**config.mk**
```make
export PLATFORM = asap7
export DESIGN_NAME = fft_start_gen
export DESIGN_NICKNAME = d
export VERILOG_FILES = /design/src/rtl/fft_start_gen.sv
export SDC_FILE = /design/constraint.sdc
export NUM_CORES = 1
export LEC_CHECK = 0
export BUFFER_PORTS_ARGS = -buffer_cell BUFx3_ASAP7_75t_R
export CORE_MARGIN = 1.5
export CORE_UTILIZATION = 45
export CORNER = BC
export DETAILED_ROUTE_END_ITERATION = 7
export PLACE_DENSITY = 0.59
export RECOVER_POWER = 25
export SLEW_MARGIN = 20
export SYNTH_ARGS = -nofsm -noshare
export SYNTH_HDL_FRONTEND = slang
export SYNTH_SLANG_ARGS = --single-unit
```
**constraint.sdc**
```tcl
# times in ps, capacitances in fF
create_clock -name clk -period 260 [get_ports clk]
set_clock_uncertainty 5 [all_clocks]
set_input_delay 65 -clock clk [delete_from_list [all_inputs] [get_ports clk]]
set_output_delay 65 -clock clk [all_outputs]
set_load 2 [all_outputs]
```
**src/rtl/fft_start_gen.sv**
```systemverilog
// ---------------------------------------------------------------------------
// fft_start_gen
// Multi-channel frame-start generator for the burst FFT/IFFT path. Each
// channel gets a registered one-cycle fft_start pulse once after reset
// release and after every completed input frame (valid & last). Pulses on a
// channel are kept at least START_GAP cycles apart; one trigger that arrives
// too early is held in a pending slot, and a further one is dropped.
// Every frame is checked for exactly 2^(ADDR_WIDTH+1) beats.
//
// Ports:
//   clk          single clock
//   rst          asynchronous active-high reset
//   enable       global trigger enable (beat counting/checking continues)
//   m_axi_valid  per-channel input beat valid
//   m_axi_last   per-channel last beat of frame (qualified by valid)
//   err_clr      synchronous clear of all sticky error bits
//   fft_start    registered one-cycle start pulse per channel
//   len_err      sticky: frame length mismatch
//   ovf_err      sticky: trigger dropped because the pending slot was full
// ---------------------------------------------------------------------------
module fft_start_gen #(
  parameter int NUM_CH     = 2,
  parameter int ADDR_WIDTH = 9,
  parameter int RST_DLY    = 3,
  parameter int START_GAP  = 4
) (
  input  logic              clk,
  input  logic              rst,
  input  logic              enable,
  input  logic [NUM_CH-1:0] m_axi_valid,
  input  logic [NUM_CH-1:0] m_axi_last,
  input  logic              err_clr,
  output logic [NUM_CH-1:0] fft_start,
  output logic [NUM_CH-1:0] len_err,
  output logic [NUM_CH-1:0] ovf_err
);

  localparam int              CNT_W      = ADDR_WIDTH + 1;
  localparam logic [CNT_W-1:0] LAST_IDX  = '1;
  localparam logic [7:0]      GAP_RELOAD = 8'(START_GAP - 1);
  localparam logic [3:0]      INIT_EDGE  = 4'(RST_DLY - 2);

  typedef enum logic [1:0] {
    READY,
    GAP,
    PEND
  } chState_e;

  logic [3:0]        initCnt_q;
  logic              initFired_q;
  logic              initTrig_q;
  logic [NUM_CH-1:0] start_q;
  logic [NUM_CH-1:0] lenErr_q;
  logic [NUM_CH-1:0] ovfErr_q;

  assign fft_start = start_q;
  assign len_err   = lenErr_q;
  assign ovf_err   = ovfErr_q;

  // Init sequencer: counts edges after reset release and raises initTrig on
  // edge RST_DLY-1 so that the channel FSMs register the start on edge
  // RST_DLY. initTrig is held until enable is seen high, then retired; the
  // fired flag guarantees a single init trigger per reset.
  always_ff @(posedge clk or posedge rst) begin
    if (rst) begin
      initCnt_q   <= '0;
      initFired_q <= 1'b0;
      initTrig_q  <= 1'b0;
    end else if (!initFired_q) begin
      initCnt_q <= initCnt_q + 4'd1;
      if (initCnt_q == INIT_EDGE) begin
        initTrig_q  <= 1'b1;
        initFired_q <= 1'b1;
      end
    end else if (initTrig_q && enable) begin
      initTrig_q <= 1'b0;
    end
  end

  for (genvar ch = 0; ch < NUM_CH; ch++) begin : g_ch
    chState_e         state_q, state_d;
    logic [7:0]       gapCnt_q, gapCnt_d;
    logic [CNT_W-1:0] beatCnt_q;
    logic             start_d;
    logic             ovfSet;
    logic             lenSet;
    logic             trig;

    // Init and frame triggers landing together merge into one trigger.
    assign trig = enable & ((m_axi_valid[ch] & m_axi_last[ch]) | initTrig_q);

    // A frame is wrong if last comes early, or if the final beat position is
    // reached without last (the counter then simply wraps to zero).
    assign lenSet = m_axi_valid[ch] & (m_axi_last[ch] ^ (beatCnt_q == LAST_IDX));

    // Spacing FSM. GAP with the counter already at zero behaves like READY,
    // so a trigger in that cycle is launched without a pending detour.
    always_comb begin
      state_d  = state_q;
      gapCnt_d = gapCnt_q;
      start_d  = 1'b0;
      ovfSet   = 1'b0;
      unique case (state_q)
        READY: begin
          if (trig) begin
            start_d  = 1'b1;
            gapCnt_d = GAP_RELOAD;
            state_d  = (START_GAP > 1) ? GAP : READY;
          end
        end
        GAP: begin
          if (gapCnt_q == 8'd0) begin
            if (trig) begin
              start_d  = 1'b1;
              gapCnt_d = GAP_RELOAD;
              state_d  = (START_GAP > 1) ? GAP : READY;
            end else begin
              state_d = READY;
            end
          end else begin
            gapCnt_d = gapCnt_q - 8'd1;
            if (trig) state_d = PEND;
          end
        end
        PEND: begin
          ovfSet = trig;
          if (gapCnt_q == 8'd0) begin
            start_d  = 1'b1;
            gapCnt_d = GAP_RELOAD;
            state_d  = (START_GAP > 1) ? GAP : READY;
          end else begin
            gapCnt_d = gapCnt_q - 8'd1;
          end
        end
        default: state_d = READY;
      endcase
    end

    // Channel registers: FSM, start pulse, beat counter and sticky errors.
    // A new error event in the same cycle as err_clr keeps the bit set.
    always_ff @(posedge clk or posedge rst) begin
      if (rst) begin
        state_q      <= READY;
        gapCnt_q     <= '0;
        beatCnt_q    <= '0;
        start_q[ch]  <= 1'b0;
        lenErr_q[ch] <= 1'b0;
        ovfErr_q[ch] <= 1'b0;
      end else begin
        state_q      <= state_d;
        gapCnt_q     <= gapCnt_d;
        start_q[ch]  <= start_d;
        lenErr_q[ch] <= (lenErr_q[ch] & ~err_clr) | lenSet;
        ovfErr_q[ch] <= (ovfErr_q[ch] & ~err_clr) | ovfSet;
        if (m_axi_valid[ch]) begin
          beatCnt_q <= m_axi_last[ch] ? '0 : beatCnt_q + 1'b1;
        end
      end
    end
  end

endmodule

```
==> metrics, run 1 <==
run status=complete, no violations; commonest cells in the netlist=52 x DFFASRHQNx1, 43 x INVx1, 24 x AO21x1; Syn Area/Cell=0.146 um2; initial DRC count=101; Die H=12.8 um; Max Fanout on Critical Path=7; Post-CTS Setup Bufs=0; Routed M4 length=40 um; max cap viols=0; DR vias/cell=6.66; cell count after synthesis=293; Die Wd=12.8 um; CP Class=flop to flop; CTS tree=done; total length of routed M3 wires=360 um; clock sinks=52; Clock Tree Buf Depth=2; top routing layer used=M5; placer congestion estimate=0.529; H-tree depth=2; fin crit share=75.9%; HPWL Detailed=502 um; DRC=0; Hold Violations, Final=0; most frequent cell after synthesis=DFFASRHQNx1; Worst R2R Start=g_ch[1].beatCnt_q[1]; layout cell share with drive strength beyond 1=24.5%; total track usage=5.45%; reg2reg setup slack=63 ps; number of synthesized register bits=52; Initial Util=46.7%; fmax=5070 MHz; cts bufs inserted=5; cell depth of the worst hold path=2; synth top area cells=DFFASRHQNx1 46%, AO21x1 4.9%, INVx1 4.4%; I/O pins=14; Hold Path End=len_err[0]; global route overflow=0; CP arrival=223 ps; Peak supply drop=2750 uV; area grow syn2layout=12.7%; Primary FF master, synth=DFFASRHQNx1; DR vias=2858; first-pass GRT wire length=1.20 mm; CP Launch Type=flop; post-synthesis instance area=42.9 um2; Pwr Density=9020 mW/mm2; CP required=286 ps; Tmin final=197 ps; Pleak=24.4 nW; Pre-antenna DRT Iters=4; Core ar.=91.9 um2; HP Start=err_clr; RSZ-0062 raised after global routing=false; Hold WS=20.1 ps; Clock Tree Root=BUFx2; vias in the first global route=2585; RR Endpoint=g_ch[1].beatCnt_q[7]; fillers=494; register area share after synthesis=46.0%; Cell Rows=35; fin. max-slew vios=0; R2R depth=4; wire length per cell=1.64 um; Tightest Hold Check Type=input port to flop; setup TNS=0 ps; WL M2=290 um; Post-CTS Resized=0; setup violators final=0; largest net degree at the start of global routing=53; Clock Latency Late Sink=43 ps; die area=163 um2; CP Capture Type=flop; drt total wl=704 um; CTS Hold Bufs=0; worst slew pin tran=164 ps; Final #Nets=367; clock-pin slew on the worst setup and hold paths=32 ps; Routed Antenna Nets=0; top cell type's share of synthesized area=46.0%; Slew headroom=48.8%; count of cell types in the netlist=34; Ant. Diodes=0; port bufs=13; crit path from=g_ch[1].beatCnt_q[1]; post-synth top area cell=DFFASRHQNx1; Syn. warnings=1; Async S/R FF share, synth=100%
[critical path: stages, from the launching register on]
cell and delay, ps:
DFFASRHQNx1 63, OR4x1 34, OR5x1 41, XOR2x2 28
AND2x2 14
[per-stage QoR]
stage               power (mW)  setup WS (ps)  instance area [um2]  cells  utilization (%)
finish                   0.436           62.6                 48.3    429             52.6
detailed placement       0.292           52.3                 47.7    422             51.9
global route             0.454           58.5                 48.3    429             52.6
floorplan                0.278           63.7                 45.1    344                -
global placement         0.291           53.6                 47.7    422             51.9
CTS                      0.440           63.3                 48.3    429             52.6
[routing by layer]
metal,GRT usage (%),vias up
M7,0,-
M6,0,0
M5,1.17,0
M4,1.74,12
M3,11.0,90
M2,12.7,1655
M1,-,1101
[layout make-up]
cell class                 instances  area, um2  area share (%)
multi-input combinational        189       20.4            42.2
sequential                        52       19.7            40.8
timing repair buffer              16       1.37            2.84
tie                               52       2.27            4.71
inverter                          43       1.88            3.89
tap                               70       2.04            4.22
clock buffer                       7      0.671            1.39
[power by group]
part           switching, mW  internal (mW)
logic                 0.0350         0.0239
clock network         0.0937         0.0574
registers             0.0143          0.212
total                  0.143          0.293
[layout by cell type, fill, tap and decap left out, types with 13 or more instances in the layout]
cell / n
OA21x2: 15
NAND2x1: 13
INVx1: 43
AO21x1: 24
AND2x2: 15
OAI21x1: 14
BUFx3: 14
DFFASRHQNx1: 52
TIEHIx1: 52
AND3x1: 15
[kinds of logic after synthesis]
family                 share of synthesized area, %
other                                         0.102
buffers and inverters                          6.43
XOR/XNOR                                       5.24
flip-flops                                     46.0
AND/OR/NAND/NOR                                20.0
AO/OA/AOI/OAI                                  22.3
[sequential cells by signal (all words and copies together), names as in the netlist]
name,cells
g_ch.beatCnt_q,20
g_ch.gapCnt_q,16
g_ch.state_q,4
initCnt_q,4
fft_start,2
len_err,2
ovf_err,2
initFired_q,1
initTrig_q,1
[worst max path at each step]
| stage | endpoint | slack [ps] | depth (start not counted) |
|---|---|---|---|
| 6_report | g_ch[1].beatCnt_q[7] | 63 | 4 |
| 5_1_grt | g_ch[1].beatCnt_q[7] | 59 | 4 |
| 4_1_cts | g_ch[1].beatCnt_q[7] | 63 | 4 |
| 3_5_place_dp | g_ch[1].beatCnt_q[7] | 52 | 5 |
| 3_3_place_gp | g_ch[1].beatCnt_q[7] | 54 | 5 |
| 2_1_floorplan | g_ch[1].beatCnt_q[7] | 64 | 5 |
(Power assumes the default switching activity.)
==> run 2, diff against run 1 <==
--- a/config.mk
+++ b/config.mk
@@ -5,12 +5,13 @@
 export SDC_FILE = /design/constraint.sdc
 export NUM_CORES = 1
 export LEC_CHECK = 0
+export ABC_AREA = 1
 export BUFFER_PORTS_ARGS = -buffer_cell BUFx3_ASAP7_75t_R
 export CORE_MARGIN = 1.5
 export CORE_UTILIZATION = 45
 export CORNER = BC
 export DETAILED_ROUTE_END_ITERATION = 7
-export PLACE_DENSITY = 0.59
+export PLACE_DENSITY = 0.62
 export RECOVER_POWER = 25
 export SLEW_MARGIN = 20
 export SYNTH_ARGS = -nofsm -noshare
==> constraint.sdc (replaced) <==
# times in ps, capacitances in fF
create_clock -name clk -period 180 [get_ports clk]
set_clock_uncertainty 5 [all_clocks]
set_input_delay 45 -clock clk [delete_from_list [all_inputs] [get_ports clk]]
set_output_delay 45 -clock clk [all_outputs]
set_load 2 [all_outputs]
==> metrics, run 2 <==
run status=complete, no violations; DR vias/cell=5.71 (-14%); CP Class=flop to flop; setup violators final=0 (unchanged); clock sinks=52 (unchanged); first-pass GRT wire length=1.15 mm (-4.4%); Max Fanout on Critical Path=4 (-3); R2R depth=8 (+4); Ant. Diodes=0 (unchanged); CP Capture Type=flop; Cell Rows=36 (+2.9%); HPWL Detailed=508 um (+1.2%); Core ar.=97.1 um2 (+5.7%); fin area=53.4 um2 (+10%); RR Endpoint=g_ch[0].beatCnt_q[8]; Syn. warnings=1 (unchanged); Die H=13.0 um (+2.1%); setup slack after placement=10.4 ps (-41.9 ps); commonest cells in the netlist=57 x INVx1, 52 x DFFASRHQNx1, 41 x NOR2x1, 40 x NAND2x1, 25 x OAI21x1; max cap viols=0 (unchanged); post-synth top area cell=DFFASRHQNx1; synth top area cells=DFFASRHQNx1 44%, NOR2x1 7.9%, NAND2x1 7.7%; area post-placement=52.5 um2 (+10%); busiest metal layer after global routing=M2; Worst R2R Start=g_ch[0].beatCnt_q[1]; Top Registers=g_ch.beatCnt_q (20), g_ch.gapCnt_q (16); number of synthesized register bits=52 (unchanged); wire length per cell=1.33 um (-19%); Final Power=1.54 mW (+250%); fmax=5700 MHz (+13%); Tmin final=175 ps (-22.0 ps); CP arrival=204 ps (-20 ps); CTS tree=done; CP required=208 ps (-78 ps); commonest cells after routing, fill and taps aside=57 x INVx1, 52 x DFFASRHQNx1, 52 x TIEHIx1, 41 x NOR2x1, 38 x NAND2x1; drt total wl=658 um (-6.5%); Hold Path End=len_err[0]; total track usage=5.12% (-0.33 points); fillers=542 (+9.7%); Non-Filler Instances=496 (+16%); cell depth of the worst hold path=3 (+1); most frequent cell after synthesis=INVx1; Die Wd=13.0 um (+2.1%); Tightest Hold Check Type=input port to flop; critical-path cell list=NOR2x1 -> NAND2x1 -> NOR2x1 -> NAND2x1 -> NOR2x2 -> NAND2x2 -> NAND2x1 -> NOR2x1; crit path from=g_ch[0].beatCnt_q[1]; initial DRC count=28 (-72%); Clock Tree Root=BUFx2; Hold Violations, Final=0 (unchanged); reg2reg setup slack=5 ps (-58 ps); commonest non-fill, non-tap cell in the layout=INVx1; layout cell share with drive strength beyond 1=23.6% (-0.93 points); top cell type's share of synthesized area=43.6% (-2.4 points); I/O pins=14 (unchanged); DR vias=2831 (-0.94%); vias in the first global route=2651 (+2.6%); Pwr Density=28900 mW/mm2 (+220%); Initial Util=46.6% (-0.12 points); Most flops, register=g_ch.beatCnt_q; largest stage delay on the critical path=54 ps (-9 ps); fin. max-slew vios=0 (unchanged); Syn Area/Cell=0.138 um2 (-5.8%); die area=170 um2 (+4.1%); DRC=0 (unchanged); Pre-antenna DRT Iters=2 (-2); Clock Tree Buf Depth=2 (unchanged); max reg flops=20 (unchanged); Async S/R FF share, synth=100% (unchanged); count of cell types in the netlist=29 (-15%); Peak supply drop=9940 uV (+260%); M4 Track Usage GR=1.19% (-0.55 points); critical path's slowest cell=DFFASRHQNx1; HP Start=err_clr; register area share after synthesis=43.6% (-2.4 points); largest net degree at the start of global routing=53 (unchanged); fin crit share=97.4% (+22 points); Post-Place Cells=485 (+15%); Clock Latency Late Sink=45 ps (+2 ps); M3 GRT Util=10.4% (-0.59 points); clock-pin slew on the worst setup and hold paths=40 ps (+8 ps); Routed Antenna Nets=0 (unchanged); cell count after synthesis=328 (+12%); RSZ-0062 raised after global routing=true; Primary FF master, synth=DFFASRHQNx1; port bufs=13 (unchanged); worst slew pin tran=167 ps (+2.96 ps); placer congestion estimate=0.513 (-3.0%); final worst slack=4.62 ps (-58.0 ps); cts bufs inserted=5 (unchanged); Slew headroom=47.8% (-0.93 points); global route overflow=0 (unchanged); H-tree depth=2 (unchanged); post-synthesis instance area=45.2 um2 (+5.4%); Pleak=26.0 nW (+6.5%); Final #Nets=431 (+17%); area grow syn2layout=18.1%; M2 Use GR=12.0% (-0.68 points); Hold WS=10.2 ps (-9.93 ps); CP Launch Type=flop
run 2: cell types whose count changed after synthesis, moves of 9 or more:
cell / delta
OAI21x1: +11
NAND2x2: +9
NAND2x1: +27
AO21x1: -10
NOR2x1: +34
OA21x2: -9
INVx1: +14
run 2: cell families (layout without fill, tap and decap cells):
kind of cell	count (synthesis)	in the layout	synth area share, %
AND/OR/NAND/NOR	134	134	29.3
AO/OA/AOI/OAI	67	67	16.5
buffers and inverters	64	109	6.90
flip-flops	52	52	43.6
XOR/XNOR	10	10	3.55
other	1	52	0.0967
run 2: worst max-delay path, delay by kind of cell (launching register included):
family / cells / cell delay (ps)
AND/OR/NAND/NOR: 8 / 104
flip-flops: 1 / 54
run 2: cell type report:
type | instances | area [um2] | area share, %
Timing Repair Buffer | 40 | 3.46 | 6.47
Clock buffer | 5 | 0.365 | 0.683
Clock inverter | 3 | 0.277 | 0.519
Sequential cell | 52 | 19.7 | 36.9
Tap cell | 72 | 2.10 | 3.93
Tie cell | 52 | 2.27 | 4.26
Inverter | 61 | 2.74 | 5.14
Multi-Input combinational cell | 211 | 22.5 | 42.1
run 2: where the power goes:
| group | switching, mW | internal (mW) |
|---|---|---|
| clock network | 0.156 | 0.0520 |
| logic | 0.488 | 0.372 |
| registers | 0.0645 | 0.408 |
| total | 0.708 | 0.832 |
run 2: metal layers:
metal,vias to the layer above,wire length [um]
M1,1157,-
M2,1586,280
M7,-,0
M4,17,28
M6,0,0
M5,0,14
M3,71,334
run 2: worst max path at each step:
stage	endpoint
after floorplan	g_ch[1].gapCnt_q[3]
final	g_ch[0].beatCnt_q[8]
after CTS	g_ch[0].beatCnt_q[8]
after global routing	g_ch[0].beatCnt_q[5]
after global placement	g_ch[1].gapCnt_q[5]
after detailed placement	g_ch[1].gapCnt_q[6]
run 2: what timing repair did:
action	CTS	global route
endpoints found under the hold margin	2	0
hold buffers	1	0
setup buffers	0	2
gates resized for setup	0	2
endpoints found under the setup margin	0	3
run 2: through the flow:
| stage | TNS (ps) | util [%] |
|---|---|---|
| 2_1_floorplan | 0 | - |
| 3_5_place_dp | 0 | 54.0 |
| 5_1_grt | -7.15 | 55.0 |
| 3_3_place_gp | 0 | 54.0 |
| 4_1_cts | 0 | 54.8 |
| 6_report | 0 | 55.0 |
==> run 3, diff against run 2 <==
--- a/config.mk
+++ b/config.mk
@@ -11,7 +11,7 @@
 export CORE_UTILIZATION = 45
 export CORNER = BC
 export DETAILED_ROUTE_END_ITERATION = 7
-export PLACE_DENSITY = 0.62
+export PLACE_DENSITY = 0.59
 export RECOVER_POWER = 25
 export SLEW_MARGIN = 20
 export SYNTH_ARGS = -nofsm -noshare
==> constraint.sdc (replaced) <==
# times in ps, capacitances in fF
create_clock -name clk -period 210 [get_ports clk]
set_clock_uncertainty 5 [all_clocks]
set_input_delay 52.5 -clock clk [delete_from_list [all_inputs] [get_ports clk]]
set_output_delay 52.5 -clock clk [all_outputs]
set_load 2 [all_outputs]
==> metrics, run 3 (synthesized netlist as in run 2, its figures left out) <==
Tightest Hold Check Type=input port to flop; area grow syn2layout=14.8%; vias in the first global route=2665 (+0.53%); Pleak=24.2 nW (-6.9%); max reg flops=20 (unchanged); clock sinks=52 (unchanged); critical-path cell list=INVx3 -> NAND2x2 -> AND2x4 -> AOI21x1 -> NAND2x1 -> OR2x2 -> NAND2x2; largest stage delay on the critical path=60 ps (+7 ps); Initial Util=46.6% (unchanged); initial DRC count=43 (+54%); Top Registers=g_ch.beatCnt_q (20), g_ch.gapCnt_q (16); DR vias=2701 (-4.6%); global route overflow=0 (unchanged); HP Start=err_clr; Max Fanout on Critical Path=5 (+1); CP Class=flop to flop; Clock Tree Buf Depth=2 (unchanged); RSZ-0062 raised after global routing=false; CP required=233 ps (+25 ps); run status=complete, no violations; cts bufs inserted=5 (unchanged); fmax=5410 MHz (-5.1%); CTS Hold Bufs=0 (-1); Worst R2R Start=g_ch[1].state_q[1]; Non-Filler Instances=476 (-4.0%); setup violators final=0 (unchanged); reg2reg setup slack=25 ps (+20 ps); CP Capture Type=flop; Ant. Diodes=0 (unchanged); Hold Violations, Final=0 (unchanged); Post-CTS Resized=0 (unchanged); largest net degree at the start of global routing=53 (unchanged); Final #Nets=411 (-4.6%); first-pass GRT wire length=1.16 mm (+1.2%); DRC=0 (unchanged); Hold Path End=len_err[1]; Peak supply drop=9010 uV (-9.4%); I/O pins=14 (unchanged); Most flops, register=g_ch.beatCnt_q; Post-Place Cells=468 (-3.5%); placer congestion estimate=0.504 (-1.8%); Top delay family on crit path=simple AND/OR/NAND/NOR gates; Die Wd=13.0 um (unchanged); commonest non-fill, non-tap cell in the layout=INVx1; port bufs=13 (unchanged); R2R depth=7 (-1); wire length per cell=1.36 um (+2.3%); Pre-antenna DRT Iters=3 (+1); max cap viols=0 (unchanged); critical path's slowest cell=DFFASRHQNx1; commonest cells after routing, fill and taps aside=57 x INVx1, 52 x DFFASRHQNx1, 52 x TIEHIx1, 41 x NOR2x1, 40 x NAND2x1; Post-CTS Setup Bufs=0 (unchanged); setup TNS=0 ps (unchanged); Buf/Inv on CP=1 (+1); layout cell share with drive strength beyond 1=19.3% (-4.3 points); Pwr Density=25600 mW/mm2 (-11%); Slew headroom=49.5% (+1.7 points); Clock Latency Late Sink=42 ps (-3 ps); clock-pin slew on the worst setup and hold paths=34 ps (-7 ps); CP arrival=208 ps (+4 ps); Core ar.=97.1 um2 (unchanged); die area=170 um2 (unchanged); CTS tree=done; Cell Rows=36 (unchanged); total track usage=5.13% (+0.0073 points); DR vias/cell=5.67 (-0.58%); crit-path most repeated cell=NAND2x2; RR Endpoint=g_ch[1].gapCnt_q[3]; H-tree depth=2 (unchanged); Clock Tree Root=BUFx2; fin crit share=88.0% (-9.4 points); worst slew pin tran=162 ps (-5.35 ps); fin. max-slew vios=0 (unchanged); HPWL Detailed=504 um (-0.85%); Routed Antenna Nets=0 (unchanged); CP Launch Type=flop; Tmin final=185 ps (+9.52 ps); drt total wl=646 um (-1.8%); Die H=13.0 um (unchanged); cell depth of the worst hold path=2 (-1)
==> run 3: how the worst max path moves through the flow <==
stage | end | depth (start not counted) | start
after floorplan | g_ch[1].gapCnt_q[3] | 7 | g_ch[1].state_q[0]
after global placement | g_ch[0].gapCnt_q[0] | 7 | m_axi_valid[0]
after detailed placement | g_ch[0].gapCnt_q[0] | 7 | m_axi_valid[0]
after CTS | g_ch[1].gapCnt_q[3] | 7 | g_ch[1].state_q[1]
after global routing | g_ch[1].beatCnt_q[8] | 8 | g_ch[1].beatCnt_q[0]
final | g_ch[1].gapCnt_q[3] | 7 | g_ch[1].state_q[1]
==> run 3: final cells by class <==
class,count,area (um2)
inverter,61,2.74
timing repair buffer,20,1.72
fill,570,45.2
clock buffer,8,1.01
tie,52,2.27
multi-input combinational,211,22.3
sequential,52,19.7
tap,72,2.10
==> run 3: through the flow <==
| stage | utilization (%) | power [mW] | area (um2) | setup slack, ps | hold WS, ps |
|---|---|---|---|---|---|
| after floorplan | - | 1.03 | 47.4 | 30.0 | 32.3 |
| after detailed placement | 52.5 | 1.11 | 51.0 | 17.8 | 34.5 |
| after global placement | 52.5 | 1.11 | 51.0 | 19.9 | 34.4 |
| after CTS | 53.5 | 1.34 | 52.0 | 24.2 | 9.96 |
| final | 53.4 | 1.33 | 51.9 | 25.1 | 11.0 |
| after global routing | 53.4 | 1.38 | 51.9 | 18.0 | 7.88 |
==> run 3: power breakdown <==
group	total [mW]	switching, mW	internal, mW
clock	0.234	0.115	0.119
sequential	0.413	0.0634	0.349
combinational	0.680	0.400	0.280
total	1.33	0.578	0.748
==> run 3: per-layer routing <==
| layer | wire length (um) | track usage (%) | up-vias | part of all wire [%] |
|---|---|---|---|---|
| M4 | 28 | 1.26 | 15 | 4.3 |
| M6 | 0 | 0 | 0 | 0 |
| M3 | 326 | 10.5 | 52 | 50 |
| M7 | 0 | 0 | - | 0 |
| M5 | 17 | 1.30 | 0 | 2.6 |
| M2 | 273 | 11.8 | 1517 | 42 |
| M1 | - | - | 1117 | - |
